[src/rtl/calc_pkg.sv]
`default_nettype none
// ============================================================================
// Module      : calc_pkg
// Description : Shared types and constants for the calculator controller.
//               Holds the FSM state encoding, the ALU op code values and the
//               default datapath widths.
// Revision    : 1.0 - initial release
// ============================================================================
package calc_pkg;

    localparam int DATA_W_DEF = 32;
    localparam int SW_W_DEF   = 16;

    // ALU op codes as produced by the button encoder
    localparam logic [3:0] OP_ADD = 4'd0;
    localparam logic [3:0] OP_SUB = 4'd1;
    localparam logic [3:0] OP_AND = 4'd2;
    localparam logic [3:0] OP_OR  = 4'd3;
    localparam logic [3:0] OP_XOR = 4'd4;

    typedef enum logic [1:0] {
        ST_IDLE    = 2'd0,
        ST_ISSUE   = 2'd1,
        ST_CAPTURE = 2'd2
    } state_t;

endpackage
`default_nettype wire

[src/rtl/calc_debounce.sv]
`default_nettype none
// ============================================================================
// Module      : calc_debounce
// Description : One button input path: 2-flop synchroniser, consecutive-cycle
//               debounce counter, filtered level and rising-edge pulse.
// Ports       : clk, rst_n  - clock, async active-low reset
//               btn_i       - raw asynchronous button
//               level_o     - debounced level
//               rise_o      - one-cycle pulse on each 0->1 of level_o
// Revision    : 1.0 - initial release
// ============================================================================
module calc_debounce
    import calc_pkg::*;
#(
    parameter int unsigned DEBOUNCE_CYCLES = 500000
) (
    input  logic clk,
    input  logic rst_n,
    input  logic btn_i,
    output logic level_o,
    output logic rise_o
);

    localparam int unsigned CNT_W = (DEBOUNCE_CYCLES > 1) ? $clog2(DEBOUNCE_CYCLES) : 1;
    localparam logic [CNT_W-1:0] CNT_LAST = CNT_W'(DEBOUNCE_CYCLES - 1);

    logic             sync1_q;
    logic             sync2_q;
    logic             level_q;
    logic             level_d;
    logic             level_prev_q;
    logic [CNT_W-1:0] cnt_q;
    logic [CNT_W-1:0] cnt_d;

    // The counter tracks how many consecutive cycles the synchronised input
    // has disagreed with the filtered level; any agreeing cycle restarts it.
    always_comb begin
        cnt_d   = '0;
        level_d = level_q;
        if (sync2_q != level_q) begin
            if (cnt_q == CNT_LAST) begin
                level_d = sync2_q;
            end else begin
                cnt_d = cnt_q + CNT_W'(1);
            end
        end
    end

    always_ff @(posedge clk or negedge rst_n) begin
        if (!rst_n) begin
            sync1_q      <= 1'b0;
            sync2_q      <= 1'b0;
            level_q      <= 1'b0;
            level_prev_q <= 1'b0;
            cnt_q        <= '0;
        end else begin
            sync1_q      <= btn_i;
            sync2_q      <= sync1_q;
            level_q      <= level_d;
            level_prev_q <= level_q;
            cnt_q        <= cnt_d;
        end
    end

    assign level_o = level_q;
    assign rise_o  = level_q & ~level_prev_q;

endmodule
`default_nettype wire

[src/rtl/calc_ctrl.sv]
`default_nettype none
// ============================================================================
// Module      : calc_ctrl
// Description : Sequencing controller for the button-driven calculator.
//               Debounces the five buttons, turns btnd/btnu presses into
//               execute/clear events and runs one ALU operation per press,
//               accumulating the result (mirrored on the LEDs).
// Ports       : clk, rst_n            - clock, async active-low reset
//               btnu/btnd             - clear / execute buttons (raw)
//               btnl/btnc/btnr        - op-select buttons (raw)
//               btn_f                 - debounced {btnl,btnc,btnr} to encoder
//               enc_op                - op code from encoder
//               sw                    - switch operand (sign-extended)
//               alu_result            - combinational ALU result
//               alu_op, op1, op2      - registered ALU op code and operands
//               led                   - accumulator[15:0]
//               busy                  - operation in flight
// Revision    : 1.0 - initial release
// ============================================================================
module calc_ctrl
    import calc_pkg::*;
#(
    parameter int          DATA_W          = DATA_W_DEF,
    parameter int          SW_W            = SW_W_DEF,
    parameter int unsigned DEBOUNCE_CYCLES = 500000
) (
    input  logic              clk,
    input  logic              rst_n,
    input  logic              btnu,
    input  logic              btnd,
    input  logic              btnl,
    input  logic              btnc,
    input  logic              btnr,
    output logic [2:0]        btn_f,
    input  logic [3:0]        enc_op,
    input  logic [SW_W-1:0]   sw,
    input  logic [DATA_W-1:0] alu_result,
    output logic [3:0]        alu_op,
    output logic [DATA_W-1:0] op1,
    output logic [DATA_W-1:0] op2,
    output logic [15:0]       led,
    output logic              busy
);

    // Button order: [4]=btnu, [3]=btnd, [2]=btnl, [1]=btnc, [0]=btnr
    logic [4:0] btn_raw;
    logic [4:0] btn_level;
    logic [4:0] btn_rise;
    logic [2:0] sel_rise_unused;
    logic       exec;
    logic       clr;

    assign btn_raw = {btnu, btnd, btnl, btnc, btnr};

    generate
        for (genvar i = 0; i < 5; i++) begin : g_btn
            calc_debounce #(
                .DEBOUNCE_CYCLES (DEBOUNCE_CYCLES)
            ) u_debounce (
                .clk     (clk),
                .rst_n   (rst_n),
                .btn_i   (btn_raw[i]),
                .level_o (btn_level[i]),
                .rise_o  (btn_rise[i])
            );
        end
    endgenerate

    assign btn_f           = btn_level[2:0];
    assign exec            = btn_rise[3];
    assign clr             = btn_rise[4];
    // Op-select buttons are consumed as levels by the encoder; their edges
    // have no use here.
    assign sel_rise_unused = btn_rise[2:0];

    state_t            state_q;
    state_t            state_d;
    logic [DATA_W-1:0] acc_q;
    logic [DATA_W-1:0] acc_d;
    logic [3:0]        op_q;
    logic [3:0]        op_d;
    logic [DATA_W-1:0] opb_q;
    logic [DATA_W-1:0] opb_d;

    // Clear wins over everything: in IDLE it suppresses a simultaneous
    // execute, in ISSUE/CAPTURE it aborts the operation without capture.
    always_comb begin
        state_d = state_q;
        acc_d   = acc_q;
        op_d    = op_q;
        opb_d   = opb_q;
        if (clr) begin
            acc_d   = '0;
            state_d = ST_IDLE;
        end else begin
            case (state_q)
                ST_IDLE: begin
                    if (exec) begin
                        op_d    = enc_op;
                        opb_d   = DATA_W'($signed(sw));
                        state_d = ST_ISSUE;
                    end
                end
                ST_ISSUE: begin
                    state_d = ST_CAPTURE;
                end
                ST_CAPTURE: begin
                    acc_d   = alu_result;
                    state_d = ST_IDLE;
                end
                default: begin
                    state_d = ST_IDLE;
                end
            endcase
        end
    end

    always_ff @(posedge clk or negedge rst_n) begin
        if (!rst_n) begin
            state_q <= ST_IDLE;
            acc_q   <= '0;
            op_q    <= '0;
            opb_q   <= '0;
        end else begin
            state_q <= state_d;
            acc_q   <= acc_d;
            op_q    <= op_d;
            opb_q   <= opb_d;
        end
    end

    // ALU inputs come straight from registers, so they stay stable across
    // the whole ISSUE/CAPTURE window and hold their values in IDLE.
    assign alu_op = op_q;
    assign op1    = acc_q;
    assign op2    = opb_q;
    assign led    = acc_q[15:0];
    assign busy   = (state_q != ST_IDLE);

endmodule
`default_nettype wire

[config.mk]
export PLATFORM = ihp-sg13g2
export DESIGN_NAME = calc_ctrl
export DESIGN_NICKNAME = d
export VERILOG_FILES = /design/src/rtl/calc_pkg.sv /design/src/rtl/calc_debounce.sv /design/src/rtl/calc_ctrl.sv
export SDC_FILE = /design/constraint.sdc
export NUM_CORES = 1
export LEC_CHECK = 0
export BUFFER_PORTS_ARGS = -buffer_cell sg13g2_buf_4
export CAP_MARGIN = 20
export CORE_MARGIN = 35
export CORE_UTILIZATION = 48
export DETAILED_ROUTE_END_ITERATION = 7
export HOLD_SLACK_MARGIN = 0.06
export MAX_ROUTING_LAYER = Metal4
export PLACE_DENSITY_LB_ADDON = 0.3
export SLEW_MARGIN = 20
export SYNTH_ARGS = -nofsm -noshare
export SYNTH_HDL_FRONTEND = slang
export SYNTH_SLANG_ARGS = --single-unit
[constraint.sdc]
create_clock -name clk -period 1 [get_ports clk]
set_input_delay 0.2 -clock clk [delete_from_list [all_inputs] [get_ports clk]]
set_output_delay 0.2 -clock clk [all_outputs]
set_load 0.005 [all_outputs]
[ihp-sg13g2_excerpts/config.mk]
# From ihp-sg13g2/config.mk (excerpt)
# A value set with ?= is a default, which the design's own settings replace.
export DONT_USE_CELLS += \
sg13g2_lgcp_1 \
sg13g2_sighold \
sg13g2_slgcp_1 \
sg13g2_dfrbp_2
export CORE_MARGIN ?= 17.5
export PLACE_DENSITY ?= 0.65
export MIN_ROUTING_LAYER    ?= Metal2
export MAX_ROUTING_LAYER    ?= Metal5
[ihp-sg13g2_excerpts/tech.lef]
# From ihp-sg13g2/lef/sg13g2_tech.lef (excerpt)
LAYER Metal2
  TYPE ROUTING ;
  DIRECTION VERTICAL ;
  PITCH 0.48 ;
  WIDTH 0.20 ;
END Metal2
LAYER Metal3
  TYPE ROUTING ;
  DIRECTION HORIZONTAL ;
  PITCH 0.42 ;
  WIDTH 0.20 ;
END Metal3
LAYER Metal4
  TYPE ROUTING ;
  DIRECTION VERTICAL ;
  PITCH 0.48 ;
  WIDTH 0.20 ;
END Metal4
LAYER Metal5
  TYPE ROUTING ;
  DIRECTION HORIZONTAL ;
  PITCH 0.42 ;
  WIDTH 0.20 ;
END Metal5
# From ihp-sg13g2/lef/sg13g2_stdcell.lef (excerpt)
SITE CoreSite
  CLASS CORE ;
  SIZE 0.48 BY 3.78 ;
END CoreSite
[ihp-sg13g2_excerpts/setRC.tcl]
# From ihp-sg13g2/setRC.tcl (excerpt)
# kohm/um and pF/um, for estimates until the routed wires are extracted.
set_layer_rc -layer Metal2 -resistance 2.53519E-03 -capacitance 1.69121E-04
set_layer_rc -layer Metal3 -resistance 1.54329E-03 -capacitance 1.82832E-04
set_layer_rc -layer Metal4 -resistance 6.31424E-04 -capacitance 1.66454E-04
set_layer_rc -layer Metal5 -resistance 6.84051E-04 -capacitance 8.57431E-05
set_wire_rc -signal -resistance 2.07259E-03 -capacitance 1.73072E-04
set_wire_rc -clock -resistance 2.48603E-03 -capacitance 1.44812E-04
[ihp-sg13g2_excerpts/cells.lib]
/* Parts of the Liberty data used for synthesis and timing (excerpt, values as in the source). It
   holds, for a selection of cell families, the type with the most total area after synthesis (run
   1). It also covers part of the worst setup path after synthesis (run 1). Delay tables are given
   for some arcs of that path, cut to the rows and columns near its slews and loads. Everything else
   is left out. */
/* ihp-sg13g2/lib/sg13g2_stdcell_typ_1p20V_25C.lib */
library (sg13g2_stdcell_typ_1p20V_25C) {
  delay_model : table_lookup;
  capacitive_load_unit (1,pf);
  leakage_power_unit : "1pW";
  time_unit : "1ns";
  voltage_unit : "1V";
  input_threshold_pct_fall : 50;
  input_threshold_pct_rise : 50;
  nom_temperature : 25;
  nom_voltage : 1.2;
  output_threshold_pct_fall : 50;
  output_threshold_pct_rise : 50;
  slew_lower_threshold_pct_fall : 20;
  slew_lower_threshold_pct_rise : 20;
  slew_upper_threshold_pct_fall : 80;
  slew_upper_threshold_pct_rise : 80;
  operating_conditions (sg13g2_stdcell_typ_1p20V_25C) {
    process : 1;
    temperature : 25;
    voltage : 1.2;
  }
  lu_table_template (TIMING_DELAY_7x7ds1) {
    variable_1 : input_net_transition;
    variable_2 : total_output_net_capacitance;
  }
  cell (sg13g2_a21oi_1) {
    area : 9.072;
    pin (Y) {
      direction : "output";
      function : "!((A1*A2)+B1)";
      timing () {
        related_pin : "A2";
        timing_sense : negative_unate;
        timing_type : combinational;
        cell_rise (TIMING_DELAY_7x7ds1) {
          index_1 ("0.0186, 0.0966, 0.174");
          index_2 ("0.001, 0.0234");
          values ( \
            "0.0549455, 0.186451", \
            "0.0831245, 0.219637", \
            "0.100136, 0.247476" \
          );
        }
      }
    }
    pin (A1) {
      direction : "input";
      capacitance : 0.00301392;
    }
    pin (A2) {
      direction : "input";
      capacitance : 0.00304949;
    }
    pin (B1) {
      direction : "input";
      capacitance : 0.00287829;
    }
  }
  cell (sg13g2_buf_4) {
    area : 14.5152;
    pin (X) {
      direction : "output";
      function : "A";
      timing () {
        related_pin : "A";
        timing_sense : positive_unate;
        timing_type : combinational;
        cell_fall (TIMING_DELAY_7x7ds1) {
          index_1 ("0.0186, 0.0966, 0.174");
          index_2 ("0.001, 0.0936, 0.156");
          values ( \
            "0.0624446, 0.126646, 0.162059", \
            "0.0998451, 0.165055, 0.200625", \
            "0.124525, 0.191821, 0.227359" \
          );
        }
      }
    }
    pin (A) {
      direction : "input";
      capacitance : 0.00370215;
    }
  }
  cell (sg13g2_dfrbpq_1) {
    area : 48.9888;
    cell_leakage_power : 510.516;
    pin (Q) {
      direction : "output";
      function : "IQ";
      timing () {
        related_pin : "CLK";
        timing_sense : non_unate;
        timing_type : rising_edge;
        cell_rise (TIMING_DELAY_7x7ds1) {
          index_1 ("0.0186, 0.0966, 0.174");
          index_2 ("0.001, 0.0234");
          values ( \
            "0.156312, 0.221556", \
            "0.193883, 0.259702", \
            "0.219552, 0.28525" \
          );
        }
      }
    }
    pin (CLK) {
      direction : "input";
      capacitance : 0.00276968;
    }
    pin (D) {
      direction : "input";
      capacitance : 0.00141962;
    }
    pin (RESET_B) {
      direction : "input";
      capacitance : 0.00508666;
    }
    ff (IQ,IQN) {
      clear : "RESET_B'";
      clocked_on : "CLK";
      next_state : "D";
    }
  }
  cell (sg13g2_mux2_1) {
    area : 18.144;
    cell_leakage_power : 246.339;
    pin (X) {
      direction : "output";
      function : "(!S*A0)+(S*A1)";
    }
    pin (A0) {
      direction : "input";
      capacitance : 0.00278055;
    }
    pin (A1) {
      direction : "input";
      capacitance : 0.00288461;
    }
    pin (S) {
      direction : "input";
      capacitance : 0.00505031;
    }
  }
  cell (sg13g2_nand4_1) {
    area : 10.8864;
    pin (Y) {
      direction : "output";
      function : "!(A*B*C*D)";
      timing () {
        related_pin : "B";
        timing_sense : negative_unate;
        timing_type : combinational;
        cell_fall (TIMING_DELAY_7x7ds1) {
          index_1 ("0.0186, 0.0966");
          index_2 ("0.001, 0.0234");
          values ( \
            "0.0712232, 0.249198", \
            "0.0971045, 0.281225" \
          );
        }
      }
    }
    pin (A) {
      direction : "input";
      capacitance : 0.00287103;
    }
    pin (B) {
      direction : "input";
      capacitance : 0.00301034;
    }
    pin (C) {
      direction : "input";
      capacitance : 0.00302907;
    }
    pin (D) {
      direction : "input";
      capacitance : 0.00299934;
    }
  }
  cell (sg13g2_nor2_1) {
    area : 7.2576;
    cell_leakage_power : 82.9235;
    pin (Y) {
      direction : "output";
      function : "!(A+B)";
    }
    pin (A) {
      direction : "input";
      capacitance : 0.00304068;
    }
    pin (B) {
      direction : "input";
      capacitance : 0.00291906;
    }
  }
  cell (sg13g2_or3_1) {
    area : 12.7008;
    pin (X) {
      direction : "output";
      function : "(A+B+C)";
      timing () {
        related_pin : "C";
        timing_sense : positive_unate;
        timing_type : combinational;
        cell_fall (TIMING_DELAY_7x7ds1) {
          index_1 ("0.0186, 0.0966");
          index_2 ("0.001, 0.0234");
          values ( \
            "0.11264, 0.18736", \
            "0.141305, 0.216676" \
          );
        }
      }
    }
    pin (A) {
      direction : "input";
      capacitance : 0.00259423;
    }
    pin (B) {
      direction : "input";
      capacitance : 0.00252763;
    }
    pin (C) {
      direction : "input";
      capacitance : 0.00240308;
    }
  }
  cell (sg13g2_xnor2_1) {
    area : 14.5152;
    cell_leakage_power : 194.767;
    pin (Y) {
      direction : "output";
      function : "!(A^B)";
    }
    pin (A) {
      direction : "input";
      capacitance : 0.00562179;
    }
    pin (B) {
      direction : "input";
      capacitance : 0.00508831;
    }
  }
}
# The excerpt's cells in the synthesized netlist (run 1)
# synth_cells_by_type
cell_type	n	total_area_um2
dfrbpq_1	166	8132.1
xnor2_1	45	653.2
nor2_1	83	602.4
mux2_1	25	453.6
nand4_1	31	337.5
a21oi_1	18	163.3
or3_1	12	152.4
buf_4	10	145.2
types not in the excerpt (21)	354	3431.6
total	744	14071.3

# Worst setup path after synthesis (run 1), arc by arc
# Ideal clock, no wire load.
# synth_launch
path_kind	register to register
launch_clk_at_ns	0.0000
# synth_path_arcs
cell_type	arc	edge_in_out	input_slew_ns	fanout	output_load_pF	cell_delay_ns	out_arrival_ns
dfrbpq_1	CLK to Q	rise to rise	0.0000	1	0.0087	0.1698	0.1698
buf_8	A to X	rise to rise	0.0467	6	0.0200	0.0770	0.2467
nand4_1	B to Y	rise to fall	0.0248	1	0.0036	0.0936	0.3403
buf_4	A to X	fall to fall	0.0854	8	0.0238	0.1105	0.4508
or4_1	A to X	fall to fall	0.0350	1	0.0036	0.2017	0.6525
buf_4	A to X	fall to fall	0.0441	7	0.0214	0.0889	0.7414
or3_1	C to X	fall to fall	0.0320	1	0.0030	0.1243	0.8657
a21oi_1	A2 to Y	fall to rise	0.0347	1	0.0014	0.0632	0.9289
# synth_path_end
t_arrival_ns	0.9289
required_ns	0.8767
setup_slack_ns	-0.0522

==> impl_results.md, run 1 <==
* Status: finished, violations left
* Failing checks: max-fanout violations, negative setup slack
* Total routed wirelength at 35.1 mm
* Slowest stage delay, CP at 0.31 ns
* Syn Inst Count at 744
* TritonCTS Sinks at 166
* Die height at 241 um
* Least-Margin Pin Slew at 0.239 ns
* Crit. path cell count at 5
* R2R setup slack at -0.08 ns
* Drt initial violations at 430
* Mapped Area at 14100 sq um
* Largest net degree at the start of global routing at 17
* CP startpoint: g_btn[2].u_debounce.cnt_q[11]
* Core footprint at 28400 sq um
* Final period utilization at 1.08
* Remaining DRCs at 0
* Sequential share of power at 0.540
* CP arrival at 1.33 ns
* CTS Buffer Depth at 3
* Sequential area share after synthesis at 0.578
* Max-fanout violation count at 1
* Final Max Tran Viols at 0
* Slew HR at 0.905
* WL Metal3 at 13.2 mm
* Fmax at 923 MHz
* RSZ-0062 raised after global routing: true
* Crit path kind: flip-flop to flip-flop
* Die area at 58200 sq um
* Pint at 14.3 mW
* Overall Power at 16.9 mW
* Worst skew pair latency at 0.38 ns
* Io pins at 147
* FP Rows at 44
* First-pass GRT wire length at 49.9 mm
* Peak supply drop at 30.3 mV
* TritonCTS clock tree: built
* # Taps at 0
* Final core utilization at 0.722
* Die Wd at 241 um
* Ys Warns at 1
* Clk network pwr share at 0.414
* Nets at 1174
* Post-Place Cell Area at 16700 sq um
* CP cell instances: nand4_1, or4_1, buf_1, xor2_1, nor2_1
* Vias in the first global route at 6843
* P per Cell Area at 823 nW/um^2
* Yosys reg bits at 166
* Sw Pwr at 2.58 mW
* Reg-to-Reg End: g_btn[2].u_debounce.cnt_q[15]
* RR Startpoint: g_btn[2].u_debounce.cnt_q[11]
* Via density at 6.09
* Crit path max fanout at 7
* Synth cell types at 29
* CP Buf/Inv Count at 1
* Layout Skew at 0.00985 ns
* DR pass1 iterations at 4
* Syn_nets at 803
* Initial antenna violation count at 0
* Min Tclk post-route at 1.08 ns
* Antenna Diode Count at 0
* Hold Vio Cnt, Final at 0
* R2R depth at 5
* Antenna viol nets, final at 0
* Port Buffers at 146
* RePlAce Congestion at 0.729
* Post-DR wirelength/cell at 31.3 um
* Final Setup Violations at 47
* Comb power frac at 0.046
* GRT overflow at 0
* Reg clk slew, reported paths at 0.03 ns
* Max-cap violations at 0
* Starting Density at 0.495
* Metal4 wire length at 1.24 mm
* Clock root cell: buf_8
* DR vias at 6811
* Metal2 Wirelength at 20.6 mm
* Area grow syn2layout at 45.8%
* Final worst slack at -0.0840 ns
* Setup crit start kind: flip-flop
* Global Route Usage Sum at 0.102
* Final Cell Area at 20500 sq um
* Slowest-stage cell, CP: or4_1
* HP Class: input port to asynchronous set/reset pin
* H-tree depth at 5
* CP delay by family, top: simple AND/OR/NAND/NOR gates
* Sw frac at 0.153
* Share of cells above drive strength 1 at 0.330
* CTS Buf Count at 49
* Worst endpoint required time at 1.25 ns
* DP Wirelength at 23.1 mm
* LEAKAGE at 711 nW
* Element type at the critical path end: flip-flop
* Synth Area per Inst at 18.9 sq um
* Worst setup path end: g_btn[2].u_debounce.cnt_q[15]
-- how the worst min path moves through the flow --
stage / endpoint / slack (ns) / depth (start not counted)
6_report: g_btn[4].u_debounce.cnt_q[14] / 0.10 / 2
5_1_grt: g_btn[4].u_debounce.cnt_q[14] / 0.09 / 2
3_3_place_gp: g_btn[4].u_debounce.sync2_q / 0.19 / 0
3_5_place_dp: g_btn[2].u_debounce.sync2_q / 0.19 / 0
4_1_cts: g_btn[4].u_debounce.cnt_q[14] / 0.1 / 2
2_1_floorplan: g_btn[0].u_debounce.sync2_q / 0.18 / 0
-- flip-flops by register name, indices dropped and copies added, names as in the netlist --
name	cells
g_btn.u_debounce.sync2_q	5
g_btn.u_debounce.cnt_q	95
op2	16
alu_op	4
g_btn.u_debounce.level_prev_q	2
state_q	2
op1	32
g_btn.u_debounce.sync1_q	5
g_btn.u_debounce.level_o	5
-- layout make-up --
cell class                 instances  area (sq um)
multi-input combinational        437          5210
timing repair buffer             412          5320
clock inverter                     6          32.7
fill                            1079          7900
sequential                       166          8180
inverter                          49           274
clock buffer                      49          1500
-- placed cells by master (no fill, tap or decap), types with 20 or more instances in the layout --
master | Yosys | routed
buf_4 | 10 | 145
dfrbpq_1 | 166 | 138
buf_1 | 59 | 128
buf_8 | 6 | 75
nor2_1 | 83 | 70
dlygate4sd3_1 | 0 | 57
inv_1 | 49 | 53
xnor2_1 | 45 | 45
buf_2 | 17 | 40
xor2_1 | 35 | 35
a22oi_1 | 32 | 32
nand4_1 | 31 | 31
dfrbpq_2 | 0 | 28
mux2_1 | 25 | 25
nand2_1 | 26 | 24
nand3_1 | 21 | 21
nor4_2 | 0 | 20
-- through the flow --
stage | hold WS, ns | TNS, ns | worst slack (ns) | std cells
6_report | 0.104 | -1.60 | -0.0840 | 1119
5_1_grt | 0.0878 | -5.04 | -0.140 | 1119
4_1_cts | 0.0997 | -0.610 | -0.0423 | 1088
3_5_place_dp | 0.192 | -0.756 | -0.0808 | 953
3_3_place_gp | 0.188 | -0.0489 | -0.0252 | 953
2_1_floorplan | 0.184 | -0.245 | -0.0485 | 744
-- cell families (layout without fill, tap and decap cells) --
logic type | Yosys count | after routing | synth area share
multiplexers | 25 | 25 | 0.0322
buffers and inverters | 141 | 516 | 0.0807
AO/OA/AOI/OAI | 70 | 70 | 0.0502
XOR/XNOR | 80 | 80 | 0.0825
AND/OR/NAND/NOR | 262 | 262 | 0.176
flip-flops | 166 | 166 | 0.578
-- synth_stat cells (all sizes together) --
cell,instances,area [sq um]
nor2b,7,63.5
and4,17,247
nand3,21,191
and3,5,63.5
xor2,35,508
or2,1,9.07
mux2,25,454
inv,49,267
a21o,4,50.8
o21ai,16,145
nor2,83,602
a21oi,18,163
nand2b,8,72.6
or3,12,152
nand3b,3,38.1
nand2,26,189
buf,92,869
a22oi,32,347
and2,5,45.4
nor4,28,305
or4,3,43.5
nor3,12,123
dfrbpq,166,8130
xnor2,45,653
nand4,31,337
-- per-layer routing --
layer / global-route usage / part of all wire / up-vias
Metal5: - / 0 / -
Metal4: 0.00272 / 0.035 / 0
Metal2: 0.203 / 0.59 / 3264
Metal1: - / - / 3383
Metal3: 0.101 / 0.38 / 164
-- power by group through the flow --
stage / logic (mW) / registers [mW] / clock network, mW
global route: 0.835 / 9.12 / 7.32
finish: 0.785 / 9.12 / 6.99
CTS: 0.727 / 9.11 / 6.96
global placement: 0.532 / 9.17 / 0
floorplan: 0.131 / 9.18 / 0
detailed placement: 0.549 / 9.18 / 0
-- repair_timing --
action	4_1_cts	5_1_grt
setup buffers	23	32
endpoints found under the setup margin	68	136
hold buffers	57	0
endpoints found under the hold margin	57	0
gates resized for setup	48	124
pin swaps	22	70
No activity file was read; power rests on OpenSTA's default activity.
==> run 2: changes to the inputs <==
--- a/config.mk
+++ b/config.mk
@@ -16,4 +16,5 @@
 export SLEW_MARGIN = 20
 export SYNTH_ARGS = -nofsm -noshare
 export SYNTH_HDL_FRONTEND = slang
+export SYNTH_HIERARCHICAL = 1
 export SYNTH_SLANG_ARGS = --single-unit
==> constraint.sdc (replaced) <==
create_clock -name clk -period 1 [get_ports clk]
set_input_delay 0.2 -clock clk [delete_from_list [all_inputs] [get_ports clk]]
set_output_delay 0.2 -clock clk [all_outputs]
set_load 0.01 [all_outputs]
==> run 2 against run 1 <==
  * The flow still finishes with violations (max-fanout violations, negative setup slack)
  * Register-to-register slack is essentially flat
  * Core utilization grew 2.5 points
  * Maximum frequency grew 0.35%
  * Die area shrank 0.47%
  * Wire length shrank 7.0%
  * Critical endpoint is now g_btn[2].u_debounce/cnt_q[17]
  * Largest power group unchanged
  * Highest routed layer unchanged
==> impl_results.md, run 2 <==
* Die height at 241 um
* Global Route Usage Sum at 0.0958
* Syn Inst Count at 755
* Setup crit start kind: flip-flop
* Commonest non-fill, non-tap cell in the layout: buf_1
* Worst endpoint required time at 1.24 ns
* Antenna viol nets, final at 0
* Crit path max fanout at 3
* Comb power frac at 0.047
* GRT overflow at 0
* Hold Vio Cnt, Final at 0
* Max-fanout violation count at 1
* TritonCTS Sinks at 166
* Final Max Tran Viols at 0
* Peak supply drop at 23.9 mV
* Non-Filler Instances at 1208
* Drt initial violations at 285
* P per Cell Area at 789 nW/um^2
* CP arrival at 1.32 ns
* RSZ-0062 raised after global routing: true
* Initial antenna violation count at 0
* CP cell instances: nand4_1, buf_2, or4_1, o21ai_1, a21oi_2
* Reg clk slew, reported paths at 0.03 ns
* Antenna Diode Count at 0
* WL Metal3 at 13.3 mm
* Place WS at -0.106 ns
* Clock root cell: buf_8
* Mapped Area at 14000 sq um
* Sw Pwr at 2.56 mW
* Max-cap violations at 0
* Clk network pwr share at 0.418
* Area grow syn2layout at 51.4%
* Pint at 14.1 mW
* DR pass1 iterations at 5
* Final Setup Violations at 35
* Starting Density at 0.493
* First-pass GRT wire length at 47.5 mm
* Biggest register: g_btn.u_debounce/cnt_q
* Slowest stage delay, CP at 0.24 ns
* Sum Neg Setup Slack at -0.681 ns
* Final core utilization at 0.747
* Synth Area per Inst at 18.5 sq um
* Vias in the first global route at 6942
* Sequential share of power at 0.535
* # placed instances at 1036
* Final period utilization at 1.08
* Max reg flops at 95
* RePlAce Congestion at 0.738
* Die Wd at 241 um
* HP Class: flip-flop to flip-flop
* FP Rows at 44
* Status: finished, violations left
* Via density at 5.69
* Crit path kind: flip-flop to flip-flop
* Fmax at 926 MHz
* Syn_nets at 814
* DP Wirelength at 22.2 mm
* CP Buf/Inv Count at 1
* Die area at 57900 sq um
* DR vias at 6869
* Most frequent cells in the layout: buf_1 (177), buf_4 (141), dfrbpq_1 (134)
* CTS Buf Count at 49
* Least-Margin Pin Slew at 0.219 ns
* Metal4 wire length at 699 um
* H-tree depth at 5
* Remaining DRCs at 0
* Final worst slack at -0.0802 ns
* Nets at 1263
* TritonCTS clock tree: built
* Post-DR wirelength/cell at 27.0 um
* CP delay by family, top: simple AND/OR/NAND/NOR gates
* LEAKAGE at 658 nW
* Share of cells above drive strength 1 at 0.305
* Ys Warns at 8
* Filler cells at 1086
* R2R setup slack at -0.08 ns
* Port Buffers at 146
* Layout Skew at 0.00879 ns
* Slew HR at 0.913
* Largest net degree at the start of global routing at 17
* Element type at the critical path end: flip-flop
* CTS Buffer Depth at 3
* # Taps at 0
* Total routed wirelength at 32.6 mm
* Min Tclk post-route at 1.08 ns
* Io pins at 147
* Failing checks: max-fanout violations, negative setup slack
* Worst skew pair latency at 0.37 ns
* Slowest-stage cell, CP: or4_1
* Metal2 Wirelength at 18.6 mm
* Sw frac at 0.153
* Core footprint at 28300 sq um
[run 2: worst paths after layout]
path                            cells past startpoint                          from                       endpoint
worst max-delay path                                5  g_btn[2].u_debounce/cnt_q[1]  g_btn[2].u_debounce/cnt_q[17]
worst min-delay path                                0   g_btn[3].u_debounce/sync1_q    g_btn[3].u_debounce/sync2_q
worst max register to register                      5  g_btn[2].u_debounce/cnt_q[1]  g_btn[2].u_debounce/cnt_q[17]
worst min register to register                      0   g_btn[3].u_debounce/sync1_q    g_btn[3].u_debounce/sync2_q
max in group asynchronous                           5                         rst_n                         op1[4]
min in group asynchronous                           2                         rst_n                         op2[0]
[run 2: final cells by class]
class / instances / area [sq um] / share of cell area
clock buffers: 49 / 1500 / 0.0711
multi-input cells: 504 / 5630 / 0.266
clock inverters: 6 / 32.7 / 0.00154
repair buffers: 462 / 5690 / 0.269
flip-flops and latches: 166 / 8190 / 0.387
inverters: 21 / 114 / 0.00540
[run 2: through the flow]
step	hold slack, ns	power (mW)	area, sq um
after CTS	0.192	16.7	20200
after global placement	0.185	9.54	17300
after detailed placement	0.184	9.55	17300
after global routing	0.194	17.1	21200
after floorplan	0.184	9.11	14000
final	0.192	16.7	21200
[run 2: routing by layer]
layer,track usage,part of all wire,up-vias
Metal3,0.105,0.41,137
Metal1,-,-,3576
Metal4,0.000295,0.021,0
Metal5,-,0,-
Metal2,0.180,0.57,3156
[run 2: power groups by stage]
stage	clock (mW)	combinational [mW]	sequential, mW
finish	6.98	0.778	8.93
global route	7.33	0.834	8.94
CTS	7.02	0.731	8.92
detailed placement	0	0.565	8.99
global placement	0	0.555	8.98
floorplan	0	0.108	9.01
[run 2: timing repair]
| item | CTS | global route |
|---|---|---|
| endpoints found under the hold margin | 59 | 0 |
| setup buffers | 22 | 41 |
| pin swaps | 26 | 76 |
| resized for setup | 36 | 116 |
| setup endpoints to repair | 60 | 116 |
| hold buffers | 58 | 0 |
==> run 3: changes to the inputs <==
--- a/config.mk
+++ b/config.mk
@@ -7,7 +7,7 @@
 export LEC_CHECK = 0
 export BUFFER_PORTS_ARGS = -buffer_cell sg13g2_buf_4
 export CAP_MARGIN = 20
-export CORE_MARGIN = 35
+export CORE_MARGIN = 20
 export CORE_UTILIZATION = 48
 export DETAILED_ROUTE_END_ITERATION = 7
 export HOLD_SLACK_MARGIN = 0.06
==> run 3 against run 2 <==
  * The flow still finishes with violations (max-fanout violations, negative setup slack)
  * Clock power about the same
  * Critical path type unchanged
  * Flip-flop and latch count unchanged
  * Sequential share of layout area up 0.42 points
  * Clock-buffer cell count unchanged
  * Sequential power about the same
  * Via count up 1.8%
  * Critical path depth unchanged
  * Global-route usage up 2.7 points
  * Highest routed layer unchanged
==> impl_results.md, run 3 (synthesis results as in run 2) <==
* Status: finished, violations left
* Failing checks: max-fanout violations, negative setup slack
* WL Metal3 at 12.7 mm
* CP arrival at 1.42 ns
* Clock root cell: buf_8
* DR pass1 iterations at 4
* Filler cells at 1061
* Die Wd at 211 um
* LEAKAGE at 673 nW
* Share of cells above drive strength 1 at 0.315
* P per Cell Area at 794 nW/um^2
* Slowest-stage cell, CP: or4_1
* Metal2 Wirelength at 18.6 mm
* RR Startpoint: g_btn[4].u_debounce/cnt_q[1]
* Vias in the first global route at 6975
* CTS Buf Count at 49
* Metal4 wire length at 1.57 mm
* Core footprint at 28300 sq um
* Multi-input logic area at 5650 sq um
* Remaining DRCs at 0
* DR vias at 6992
* Slowest stage delay, CP at 0.26 ns
* GRT overflow at 0
* H-tree depth at 5
* R2R setup slack at -0.18 ns
* Fmax at 846 MHz
* Final period utilization at 1.18
* Peak supply drop at 8.27 mV
* Max reg flops at 95
* CP cell instances: nand4_1, buf_1, or4_1, o21ai_1, a21oi_2
* Port Buffers at 146
* Crit path max fanout at 3
* Worst skew pair latency at 0.37 ns
* Worst endpoint required time at 1.24 ns
* Metal2 Use GR at 0.236
* Crit path kind: flip-flop to flip-flop
* Metal4 Usage GRT at 0.00318
* Starting Density at 0.493
* Layout Skew at 0.0122 ns
* Max-fanout violation count at 1
* Max-cap violations at 0
* Grt peak-use layer: Metal2
* Io pins at 147
* Die height at 211 um
* Final worst slack at -0.182 ns
* Setup crit start kind: flip-flop
* RSZ-0062 raised after global routing: true
* Largest net degree at the start of global routing at 17
* Drt initial violations at 411
* Total routed wirelength at 32.8 mm
* Element type at the critical path end: flip-flop
* # Taps at 0
* Most frequent cells in the layout: buf_1 (171), buf_4 (147), dfrbpq_1 (123)
* Final Setup Violations at 58
* Antenna viol nets, final at 0
* HP Class: input port to asynchronous set/reset pin
* Metal3 GRT Util at 0.129
* DP Wirelength at 20.1 mm
* Initial antenna violation count at 0
* Seq. cell area at 8210 sq um
* Via density at 5.87
* CP startpoint: g_btn[4].u_debounce/cnt_q[1]
* Die area at 44400 sq um
* Nets at 1246
* Global Route Usage Sum at 0.123
* Reg clk slew, reported paths at 0.03 ns
* Final Max Tran Viols at 0
* Sum Neg Setup Slack at -2.47 ns
* Commonest non-fill, non-tap cell in the layout: buf_1
* Area grow syn2layout at 50.1%
* Slew HR at 0.903
* Post-DR wirelength/cell at 27.6 um
* First-pass GRT wire length at 46.6 mm
* CTS Buffer Depth at 3
* Final core utilization at 0.741
* Min Tclk post-route at 1.18 ns
* RePlAce Congestion at 0.718
* FP Rows at 44
* TritonCTS Sinks at 166
* Hold Vio Cnt, Final at 0
* Antenna Diode Count at 0
* Biggest register: g_btn.u_debounce/cnt_q
* TritonCTS clock tree: built
* Least-Margin Pin Slew at 0.244 ns
* R2R depth at 5
[run 3: power breakdown]
part / total (mW) / internal, mW / switching [mW]
clock network: 6.97 / 4.76 / 2.21
registers: 8.94 / 8.90 / 0.0485
logic: 0.758 / 0.454 / 0.304
total: 16.7 / 14.1 / 2.56
[run 3: final timing paths]
kind / endpoint
max: g_btn[4].u_debounce/cnt_q[17]
min: g_btn[2].u_debounce/cnt_q[13]
max reg2reg: g_btn[4].u_debounce/cnt_q[17]
min reg2reg: g_btn[0].u_debounce/sync2_q
max in group asynchronous: g_btn[3].u_debounce/sync1_q
min in group clk: g_btn[0].u_debounce/sync2_q
[run 3: area by class of cell]
type | count | share of cell area
clock buffers | 49 | 0.0717
inverters | 21 | 0.00545
flip-flops and latches | 166 | 0.391
repair buffers | 445 | 0.261
multi-input cells | 504 | 0.269
clock inverters | 6 | 0.00156
[run 3: what timing repair did]
action | 4_1_cts | 5_1_grt
pin swaps | 18 | 82
gates resized for setup | 28 | 136
endpoints found under the setup margin | 50 | 110
gates cloned | 0 | 0
endpoints found under the hold margin | 57 | 0
hold buffers | 57 | 0
setup buffers | 16 | 38
[run 3: critical path, delay by kind of cell, from the launching register on]
family                 cells  cell delay [ns]
AOI/OAI and AO/OA          2             0.27
DFF                        1             0.19
buffers and inverters      1             0.13
and+or+nand+nor            2             0.48
[run 3: stage by stage]
stage / cell area (sq um) / setup WS [ns] / hold WS, ns / power (mW) / std cells
finish: 21000 / -0.182 / 0.164 / 16.7 / 1191
global route: 21000 / -0.240 / 0.149 / 17.1 / 1191
CTS: 19900 / -0.0118 / 0.165 / 16.6 / 1156
detailed placement: 17200 / -0.124 / 0.189 / 9.52 / 1028
global placement: 17200 / -0.0630 / 0.185 / 9.51 / 1028
floorplan: 14000 / -0.0222 / 0.184 / 9.11 / 755
[run 3: per-layer routing]
layer | up-vias | part of all wire
Metal5 | - | 0
Metal1 | 3542 | -
Metal4 | 0 | 0.048
Metal2 | 3215 | 0.57
Metal3 | 235 | 0.39
